`config.mk`:
```
export PLATFORM = asap7
export DESIGN_NAME = core_sequencer
export DESIGN_NICKNAME = d
export VERILOG_FILES = /design/src/rtl/core_sequencer.sv
export SDC_FILE = /design/constraint.sdc
export NUM_CORES = 1
export LEC_CHECK = 0
export BUFFER_PORTS_ARGS = -buffer_cell BUFx2_ASAP7_75t_R
export CORE_AREA = 0.8 0.8 4.9 5.1
export CORNER = BC
export DETAILED_ROUTE_END_ITERATION = 16
export DIE_AREA = 0 0 5.7 5.9
export GPL_TIMING_DRIVEN = 0
export PLACE_DENSITY = 0.67
export SYNTH_ARGS = -nofsm -noshare
export SYNTH_HDL_FRONTEND = slang
export SYNTH_SLANG_ARGS = --single-unit
```
`constraint.sdc`:
```
# times in ps, capacitances in fF
create_clock -name clk -period 180 [get_ports clk]
set_input_delay 18 -clock clk [delete_from_list [all_inputs] [get_ports clk]]
set_output_delay 18 -clock clk [all_outputs]
set_load 3 [all_outputs]
```
`src/rtl/core_sequencer.sv`:
```
// core_sequencer: multi-cycle fetch/decode/execute/mem/writeback control FSM.
// Latency: 4 cycles to retire ALU/branch/store, 5 for loads, +1 per ack wait cycle.
// Backpressure: FETCH and MEM hold their request until the matching ack arrives.
//
// Ports:
//   clk, rst                      clock and synchronous active-high reset
//   imem_req / imem_ack           instruction fetch handshake
//   ir_wren                       instruction register load strobe
//   dec_*                         decoder flags for the instruction in flight
//   dmem_req / dmem_we / dmem_ack data memory handshake
//   reg_wren, pc_wren             register-file write and retire strobes
//   halted, state                 status
// Optional feature: define CORE_SEQUENCER_PERF_COUNTER_EN to add the
// cycle_count and retired_count performance counters.

module core_sequencer #(
  parameter int COUNTER_WIDTH = 32
) (
  input  logic       clk,
  input  logic       rst,
  output logic       imem_req,
  input  logic       imem_ack,
  output logic       ir_wren,
  input  logic       dec_reg_wren,
  input  logic       dec_ram_wren,
  input  logic       dec_is_load,
  input  logic       dec_illegal,
  output logic       dmem_req,
  output logic       dmem_we,
  input  logic       dmem_ack,
  output logic       reg_wren,
  output logic       pc_wren,
  output logic       halted,
  output logic [2:0] state
`ifdef CORE_SEQUENCER_PERF_COUNTER_EN
  ,
  output logic [COUNTER_WIDTH-1:0] cycle_count,
  output logic [COUNTER_WIDTH-1:0] retired_count
`endif
);

  typedef enum logic [2:0] {
    S_FETCH     = 3'd0,
    S_DECODE    = 3'd1,
    S_EXECUTE   = 3'd2,
    S_MEM       = 3'd3,
    S_WRITEBACK = 3'd4,
    S_HALT      = 3'd5
  } state_t;

  state_t r_state;
  state_t w_next;

  // A zero or negative width leaves nothing sensible to count with.
  if (COUNTER_WIDTH < 1) begin : g_bad_counter_width
  end

  always_ff @(posedge clk) begin
    if (rst) r_state <= S_FETCH;
    else     r_state <= w_next;
  end

  always_comb begin
    w_next   = r_state;
    imem_req = 1'b0;
    ir_wren  = 1'b0;
    dmem_req = 1'b0;
    dmem_we  = 1'b0;
    reg_wren = 1'b0;
    pc_wren  = 1'b0;
    halted   = 1'b0;
    case (r_state)
      S_FETCH: begin
        imem_req = 1'b1;
        ir_wren  = imem_ack;
        if (imem_ack) w_next = S_DECODE;
      end
      S_DECODE: begin
        w_next = dec_illegal ? S_HALT : S_EXECUTE;
      end
      S_EXECUTE: begin
        w_next = (dec_is_load || dec_ram_wren) ? S_MEM : S_WRITEBACK;
      end
      S_MEM: begin
        dmem_req = 1'b1;
        dmem_we  = dec_ram_wren;
        if (dmem_ack) begin
          // Stores retire straight from MEM; loads still owe a register write.
          if (dec_ram_wren) begin
            pc_wren = 1'b1;
            w_next  = S_FETCH;
          end else begin
            w_next  = S_WRITEBACK;
          end
        end
      end
      S_WRITEBACK: begin
        reg_wren = dec_reg_wren;
        pc_wren  = 1'b1;
        w_next   = S_FETCH;
      end
      S_HALT: begin
        halted = 1'b1;
      end
      default: begin
        w_next = S_FETCH;
      end
    endcase
    // Outputs are silent for the whole reset window, even before the first edge.
    if (rst) begin
      imem_req = 1'b0;
      ir_wren  = 1'b0;
      dmem_req = 1'b0;
      dmem_we  = 1'b0;
      reg_wren = 1'b0;
      pc_wren  = 1'b0;
      halted   = 1'b0;
    end
  end

  assign state = r_state;

`ifdef CORE_SEQUENCER_PERF_COUNTER_EN
  logic [COUNTER_WIDTH-1:0] r_cycle_count;
  logic [COUNTER_WIDTH-1:0] r_retired_count;

  always_ff @(posedge clk) begin
    if (rst) begin
      r_cycle_count   <= '0;
      r_retired_count <= '0;
    end else begin
      if (r_state != S_HALT) r_cycle_count <= r_cycle_count + 1'b1;
      if (pc_wren)           r_retired_count <= r_retired_count + 1'b1;
    end
  end

  assign cycle_count   = r_cycle_count;
  assign retired_count = r_retired_count;
`endif

endmodule

```
==> out/qor.yml, run 1 <==
floorplanning:
  die_x_um: 5.70
  floorplan.initialDensity_pct: 29.2
  fp-row-count: 15
  dieArea_um2: 33.6
  core_area_um2: 16.4
  ios: 18
  die_h_um: 5.90
cts:
  clkSlewWorstSetupHoldPaths_ps: 7
  numCtsBuffers: 3
  clk_latency_ps: 25
  post_cts_resized: 0
  cts-root-buf: "BUFx2"
  clk_path_buf_depth: 2
  cts_setup_buffers: 0
  cts.sinks: 3
  cts_tree: "done"
  hold_buffers: 0
  h-tree-depth: 1
critical_path:
  required_ps: 162
  critPathArrivalTime_ps: 158
  critPathMaxFanout: 10
  path_cells: "BUFx3 > NOR2x1 > AND4x2 > OA21x2 > BUFx2"
  slowest_delay_ps: 40
  critPathKind: "reg2out"
  reg2reg_slack_ps: 40
  path_delay_family: "flip-flops"
  cp-start-kind: "flip-flop"
  worst_path_max_delay_cell: "DFFHQNx1"
  crit_buf_inv: 2
  endpoint_kind: "primary output"
detailed_routing:
  wl_m2_um: 45
  wl_um: 109
  routedWlPerCell_um: 1.16
  via_per_inst: 4.87
  ant_nets: 0
  wl_m3_um: 47
  route.m4.wl_um: 8
  dr.pass1.iters: 2
  drcViolationCount: 0
  drt_iter0_markers: 3
  routed-via-count: 458
finish:
  syn_to_final_growth_pct: 52.0
  final_core_util_pct: 44.4
  diodes: 0
  drive_gt1_share_pct: 67.2
  largest_register_ffs: 3
  fillers: 97
  nets: 73
job:
  drv_cap: 0
synthesis:
  ys_warn_count: 1
  yosysMostFrequentCell: "AND4x2"
  ys_seq_area_share_pct: 18.2
  ys_types: 22
  netlist.top_cell.by_area: "DFFHQNx1"
  synth_area_um2: 4.80
  synthTopCellsByArea: "DFFHQNx1 (18%), AND4x2 (12%), OA211x2 (7.3%)"
  synth-seq-cells: 3
  yosys.area.top_type_share_pct: 18.2
  synth_async_sr_flop_share_pct: 0
  syn_nets: 50
  ys.flop_type: "DFFHQNx1"
  synth_area_per_cell_um2: 0.114
  syn_inst: 42
  synth_common_cells: "AND4x2 (5), INVx1 (4)"
sta:
  min_period_ps: 176
  hold_slack_ps: 29.6
  skew_ps: 0.824
  fin_crit_sh_pct: 97.8
  rsz0062_at_grt: "false"
  max_freq_ghz: 5.68
  finalSetupViolations: 0
  worst_pin_slew_ps: 32.7
  relSlewSlack_pct: 89.8
  finalHoldViolCount: 0
  finalSetupTns_ps: 0
  maxSlewViolCount: 0
place:
  place.gp.congestion: 0.463
  dpl.hpwl_um: 84.2
  place.port_buffers: 17
power_and_ir_drop:
  intPower_mw: 0.132
  leakage_nw: 4.88
  seq_power_share_pct: 19.1
  pwr-share-comb_pct: 61.7
  p_per_area_nw_per_um2: 29800
  switching_share_pct: 39.3
  vdd_drop_max_mv: 7.70
  p_clk_share_pct: 19.2
  power.net_switching_mw: 0.0853
status:
  status: "complete, no violations"
worst_hold_path:
  hold_class: "in2reg"
grt:
  grt_overflow: 0
  track_usage_pct: 4.26
  grt_pass1_vias: 458
  grt_max_degree: 11
  grt_pass1_wl_um: 180
area by class of cell:
type / instances / area (µm²) / share of cell area, %
sequential: 3 / 0.875 / 12.0
multi-input combinational: 29 / 3.06 / 42.0
inverter: 7 / 0.481 / 6.60
clock buffer: 4 / 0.292 / 4.00
timing repair buffer: 18 / 1.33 / 18.2
buffer: 3 / 0.379 / 5.20
tap: 30 / 0.875 / 12.0
kinds of logic after synthesis:
group           count (synthesis)  synth area share, %
buf+inv                        10                 17.9
flops                           3                 18.2
compound gates                  7                 15.5
simple gates                   22                 48.3
layout by cell type (no fill, tap or decap), drive strengths merged:
master	Yosys	layout
AND2	3	3
AND4	6	6
INV	7	7
AND5	1	1
OR4	2	2
OA21	1	1
AO32	1	1
DFFHQN	3	3
BUF	3	25
OA211	3	3
OR2	1	1
AO21	2	2
NOR3	2	2
NOR2	3	3
AND3	4	4
final timing paths:
path,cells after the start,end,from
setup / recovery,5,pc_wren,state[1]
hold / removal,4,state[2],rst
setup reg to reg,4,state[0],state[1]
hold reg to reg,4,state[2],state[0]
power groups by stage:
stage               sequential [mW]  clock, mW  combinational [mW]
floorplan                    0.0420          0               0.105
global placement             0.0422          0               0.130
detailed placement           0.0423          0               0.130
CTS                          0.0418     0.0426               0.130
global route                 0.0416     0.0445               0.140
finish                       0.0414     0.0418               0.134
worst register-to-register path, stage delays in order, from the launching register on:
cell and delay, ps:
DFFHQNx1 40, BUFx3 23, AND3x2 21, OR4x1 28, OA211x2 23
metrics by stage:
stage,total power [mW],setup WS [ps],instances,instance area (µm²)
final,0.217,3.88,94,7.29
after global routing,0.226,0.491,94,7.29
after CTS,0.215,1.78,93,7.20
after detailed placement,0.173,29.0,89,6.91
after global placement,0.172,30.4,89,6.91
after floorplan,0.147,40.6,42,4.80
per-layer routing:
metal | up-vias | part of all wire, % | global-route usage (%)
M1 | 196 | - | -
M2 | 224 | 41 | 7.85
M3 | 28 | 43 | 8.28
M4 | 10 | 7.3 | 1.72
M5 | 0 | 6.4 | 3.15
M6 | 0 | 0 | 0
M7 | - | 0 | 0
(Power assumes the default switching activity.)
==> run 2: changes to the inputs <==
--- a/config.mk
+++ b/config.mk
@@ -8,8 +8,10 @@
 export BUFFER_PORTS_ARGS = -buffer_cell BUFx2_ASAP7_75t_R
 export CORE_AREA = 0.8 0.8 4.9 5.1
 export CORNER = BC
+export CTS_BUF_LIST = BUFx8_ASAP7_75t_R BUFx16f_ASAP7_75t_R
 export DETAILED_ROUTE_END_ITERATION = 16
 export DIE_AREA = 0 0 5.7 5.9
+export GPL_ROUTABILITY_DRIVEN = 0
 export GPL_TIMING_DRIVEN = 0
 export PLACE_DENSITY = 0.67
 export SYNTH_ARGS = -nofsm -noshare
==> run 2 against run 1 <==
Worst setup slack better by 1.4 ps. Register-to-register slack better by 2 ps. Sequential power about the same. Cell area increased by 4.6%. Worst hold slack lost 4.8 ps. Clock skew fell by 0.52 ps. Largest cell class unchanged. Largest power group unchanged. Highest routed layer unchanged.
==> out/qor.yml, run 2 (synthesized netlist as in run 1, its figures left out) <==
worst_hold_path:
  whs_path_depth: 4  # unchanged
  hold_class: "in2reg"  # unchanged
job:
  drv_cap: 0  # unchanged
floorplanning:
  dieArea_um2: 33.6  # unchanged
  die_x_um: 5.70  # unchanged
  floorplan.initialDensity_pct: 29.2  # unchanged
  die_h_um: 5.90  # unchanged
  core_area_um2: 16.4  # unchanged
  ios: 18  # unchanged
  fp-row-count: 15  # unchanged
power_and_ir_drop:
  leakage_nw: 5.29  # was 4.88 nW
  p_per_area_nw_per_um2: 35400  # was 29800 nW/µm²
  vdd_drop_max_mv: 11.3  # was 7.70 mV
  fin_total_pwr_mw: 0.270  # was 0.217 mW
status:
  status: "complete, no violations"  # unchanged
cts:
  clkSlewWorstSetupHoldPaths_ps: 7  # about the same
  numCtsBuffers: 3  # unchanged
  cts_tree: "done"  # unchanged
  clk_latency_ps: 30  # was 25 ps
  cts-root-buf: "BUFx8"  # was BUFx2
  cts.sinks: 3  # unchanged
  h-tree-depth: 1  # unchanged
  clk_path_buf_depth: 2  # unchanged
sta:
  worst_pin_slew_ps: 33.2  # was 32.7 ps
  rsz0062_at_grt: "false"  # unchanged
  maxSlewViolCount: 0  # unchanged
  finalSetupViolations: 0  # unchanged
  relSlewSlack_pct: 89.6  # was 89.8%
  fin_crit_sh_pct: 97.1  # was 97.8%
  finalHoldViolCount: 0  # unchanged
  min_period_ps: 175  # was 176 ps
  max_freq_ghz: 5.72  # was 5.68 GHz
  skew_ps: 0.300  # was 0.824 ps
  finalSetupTns_ps: 0  # unchanged
detailed_routing:
  wl_um: 109  # unchanged
  drcViolationCount: 0  # unchanged
  dr.pass1.iters: 1  # was 2
  ant_nets: 0  # unchanged
  routedWlPerCell_um: 1.16  # unchanged
  drt_iter0_markers: 0  # was 3
  via_per_inst: 4.87  # unchanged
  routed-via-count: 458  # unchanged
grt:
  grt_pass1_wl_um: 186  # was 180 µm
  grt_max_degree: 11  # unchanged
  track_usage_pct: 4.44  # was 4.26%
  grt_pass1_vias: 466  # was 458
  grt_overflow: 0  # unchanged
place:
  dp_cells: 89  # unchanged
  dpl.hpwl_um: 84.2  # unchanged
  place.port_buffers: 17  # unchanged
finish:
  drive_gt1_share_pct: 65.6  # was 67.2%
  nets: 73  # unchanged
  final_common_cell: "BUFx2"  # unchanged
  mostFrequentLayoutCells: "BUFx2 (17), INVx1 (5), AND4x2 (5)"  # was BUFx2 (21), AND4x2 (5), INVx1 (4)
  regArea_um2: 0.875  # unchanged
  fin_cells: 94  # unchanged
  diodes: 0  # unchanged
  multiInputGateArea_um2: 3.06  # unchanged
  fillers: 93  # was 97
  syn_to_final_growth_pct: 59.0  # was 52.0%
  largest_register_ffs: 3  # unchanged
critical_path:
  endpoint_kind: "primary output"  # unchanged
  critPathArrivalTime_ps: 157  # was 158 ps
  required_ps: 162  # about the same
  reg2reg_slack_ps: 42  # was 40 ps
  cp-start-kind: "flip-flop"  # unchanged
  r2r_cells: 5  # was 4
  critPathKind: "reg2out"  # unchanged
  critPathMaxFanout: 10  # unchanged
[run 2: layer usage]
metal / global-route usage, % / wire [µm]
M6: 0 / 0
M5: 3.42 / 8
M4: 1.60 / 8
M7: 0 / 0
M3: 8.68 / 49
M2: 8.17 / 43
[run 2: metrics by stage]
step                      utilization [%]  hold WS [ps]  worst slack [ps]  area, µm²
after global placement               42.1          56.1              30.4       6.91
after detailed placement             42.1          56.4              29.0       6.91
after floorplan                         -          40.5              40.6       4.80
final                                46.5          24.8              5.25       7.63
after CTS                            46.5          24.8              5.47       7.63
after global routing                 46.5          26.4              1.89       7.63
[run 2: path summary, 6_finish.rpt]
kind	from	to
max	state[1]	pc_wren
min	rst	state[2]
max reg2reg	state[2]	state[0]
min reg2reg	state[1]	state[2]
[run 2: repair_timing]
item	4_1_cts	5_1_grt
hold buffers	0	0
resized for setup	1	0
endpoints found under the setup margin	1	0
setup buffers	1	0
[run 2: layout make-up]
class / count / area share (%)
multi-input cells: 29 / 40.2
repair buffers: 18 / 17.4
flip-flops and latches: 3 / 11.5
well taps: 30 / 11.5
clock buffers: 3 / 6.88
inverters: 7 / 6.31
plain buffers: 3 / 5.74
clock inverters: 1 / 0.574
[run 2: critical path, stage by stage (launching register included)]
cell and delay, ps:
DFFHQNx1 39, BUFx6f 19, NOR2x1 10, AND4x2 26, OA21x2 15, BUFx2 16
[run 2: power by group]
part           switching, mW  total (mW)  internal (mW)
clock network         0.0155      0.0916         0.0760
registers            0.00402      0.0412         0.0372
logic                 0.0689       0.137         0.0683
==> run 3: changes to the inputs <==
==> config.mk (replaced) <==
export PLATFORM = asap7
export DESIGN_NAME = core_sequencer
export DESIGN_NICKNAME = d
export VERILOG_FILES = /design/src/rtl/core_sequencer.sv
export SDC_FILE = /design/constraint.sdc
export NUM_CORES = 1
export LEC_CHECK = 0
export CORE_AREA = 0.8 0.8 4.9 5.1
export CORNER = BC
export CTS_BUF_LIST = BUFx8_ASAP7_75t_R BUFx16f_ASAP7_75t_R
export DETAILED_ROUTE_END_ITERATION = 16
export DIE_AREA = 0 0 5.7 5.9
export DONT_BUFFER_PORTS = 1
export GPL_ROUTABILITY_DRIVEN = 0
export GPL_TIMING_DRIVEN = 0
export PLACE_DENSITY = 0.57
export SKIP_CTS_REPAIR_TIMING = 1
export SYNTH_ARGS = -nofsm -noshare
export SYNTH_HDL_FRONTEND = slang
export SYNTH_SLANG_ARGS = --single-unit
==> run 3 against run 2 <==
Cell area shrank 17%. Final cell count fell by 19%. Critical path depth down 1. Critical path type unchanged. Highest routed layer unchanged.
==> out/qor.yml, run 3 (synthesized netlist as in run 1, its figures left out) <==
status:
  status: "complete, no violations"  # unchanged
sta:
  hold_slack_ps: 10.3  # was 24.8 ps
  skew_ps: 0.401  # was 0.300 ps
  worst_pin_slew_ps: 32.1  # was 33.2 ps
  fin_crit_sh_pct: 96.7  # was 97.1%
  relSlewSlack_pct: 90.0  # was 89.6%
  maxSlewViolCount: 0  # unchanged
  min_period_ps: 174  # was 175 ps
  max_freq_ghz: 5.74  # was 5.72 GHz
  finalSetupTns_ps: 0  # unchanged
  finalHoldViolCount: 0  # unchanged
  finalSetupViolations: 0  # unchanged
  rsz0062_at_grt: "false"  # unchanged
floorplanning:
  die_x_um: 5.70  # unchanged
  core_area_um2: 16.4  # unchanged
  floorplan.initialDensity_pct: 29.2  # unchanged
  ios: 18  # unchanged
  die_h_um: 5.90  # unchanged
  fp-row-count: 15  # unchanged
  dieArea_um2: 33.6  # unchanged
finish:
  largest_register_ffs: 3  # unchanged
  drive_gt1_share_pct: 52.2  # was 65.6%
  syn_to_final_growth_pct: 31.3  # was 59.0%
  diodes: 0  # unchanged
  stdcell_area_um2: 6.30  # was 7.63 µm²
  final_core_util_pct: 38.4  # was 46.5%
  fin_cells: 76  # was 94
  mostFrequentLayoutCells: "INVx1 (5), AND4x2 (5)"  # was BUFx2 (17), INVx1 (5), AND4x2 (5)
  nets: 55  # was 73
detailed_routing:
  drcViolationCount: 0  # unchanged
  via_per_inst: 5.32  # was 4.87
  routed-via-count: 404  # was 458
  ant_nets: 0  # unchanged
  drt_iter0_markers: 20  # was 0
  wl_um: 105  # was 109 µm
  dr.pass1.iters: 2  # was 1
  routedWlPerCell_um: 1.38  # was 1.16 µm
place:
  dp_cells: 72  # was 89
  dpl.hpwl_um: 81.8  # was 84.2 µm
  place_area_um2: 5.67  # was 6.91 µm²
  place.port_buffers: 0  # was 17
power_and_ir_drop:
  p_per_area_nw_per_um2: 39600  # was 35400 nW/µm²
  power.net_switching_mw: 0.0831  # was 0.0884 mW
  intPower_mw: 0.166  # was 0.181 mW
  switching_share_pct: 33.3  # was 32.8%
  pwr-share-comb_pct: 46.3  # was 50.8%
  vdd_drop_max_mv: 9.02  # was 11.3 mV
  seq_power_share_pct: 17.0  # was 15.3%
  p_clk_share_pct: 36.8  # was 33.9%
  leakage_nw: 4.28  # was 5.29 nW
worst_hold_path:
  hold_class: "in2reg"  # unchanged
cts:
  clk_path_buf_depth: 2  # unchanged
  clkSlewWorstSetupHoldPaths_ps: 7  # about the same
  cts-root-buf: "BUFx8"  # unchanged
  numCtsBuffers: 3  # unchanged
  cts_tree: "done"  # unchanged
  h-tree-depth: 1  # unchanged
  cts.sinks: 3  # unchanged
  clk_latency_ps: 30  # about the same
critical_path:
  r2r-end: "state[0]"  # unchanged
  required_ps: 162  # about the same
  crit_start: "state[1]"  # unchanged
  cp-start-kind: "flip-flop"  # unchanged
  critPathArrivalTime_ps: 156  # was 157 ps
  r2r_cells: 5  # unchanged
  cp-endpoint: "dmem_we"  # was pc_wren
  critPathMaxFanout: 10  # unchanged
  endpoint_kind: "primary output"  # unchanged
  reg2reg_slack_ps: 40  # was 42 ps
  critPathKind: "reg2out"  # unchanged
  reg2reg_from: "state[2]"  # unchanged
grt:
  grt_max_degree: 11  # unchanged
  track_usage_pct: 4.20  # was 4.44%
  grt_overflow: 0  # unchanged
  grt_pass1_wl_um: 171  # was 186 µm
  grt_pass1_vias: 420  # was 466
job:
  drv_cap: 0  # unchanged
==> run 3: cell count changes in the layout (fill, tap and decap cells not counted) <==
cell	previous run	this run
BUFx3	1	0
BUFx2	17	0
==> run 3: area by class of cell <==
cell class / instances / area [µm²]
Buffer: 3 / 0.437
Clock buffer: 3 / 0.525
Clock inverter: 1 / 0.0437
Fill cell: 88 / 10.1
Inverter: 7 / 0.481
Multi-Input combinational cell: 29 / 3.06
Sequential cell: 3 / 0.875
Tap cell: 30 / 0.875
==> run 3: how the worst min path moves through the flow <==
stage | cells after the start | endpoint | slack (ps) | start
2_1_floorplan | 3 | state[2] | 41 | rst
3_3_place_gp | 3 | state[2] | 42 | rst
3_5_place_dp | 3 | state[2] | 42 | rst
4_1_cts | 3 | state[2] | 10 | rst
5_1_grt | 3 | state[2] | 11 | rst
6_report | 3 | state[2] | 10 | rst
==> run 3: stage by stage <==
stage	setup WS [ps]	power, mW
floorplan	40.6	0.147
global placement	35.8	0.156
detailed placement	35.5	0.156
global route	1.83	0.259
CTS	2.92	0.248
finish	5.90	0.249
==> run 3: worst max-delay path, stage by stage (launching register included) <==
cell and delay (ps):
DFFHQNx1 44, BUFx6f 21, NOR2x1 10, AND3x1 27, AND2x2 23
==> run 3: routing by layer <==
layer  wire length [µm]  vias to the layer above  share of wire, %  track usage, %
M1                    -                      160                 -               -
M7                    0                        -                 0               0
M2                   36                      205                34            8.16
M6                    0                        0                 0               0
M3                   46                       32                44            6.90
M4                   15                        7                14            3.45
M5                    6                        0               5.7            2.37
==> run 3: power by group through the flow <==
stage | combinational, mW | clock (mW) | sequential (mW)
4_1_cts | 0.114 | 0.0927 | 0.0418
2_1_floorplan | 0.105 | 0 | 0.0420
3_5_place_dp | 0.114 | 0 | 0.0422
5_1_grt | 0.121 | 0.0956 | 0.0426
3_3_place_gp | 0.113 | 0 | 0.0421
6_report | 0.115 | 0.0916 | 0.0423
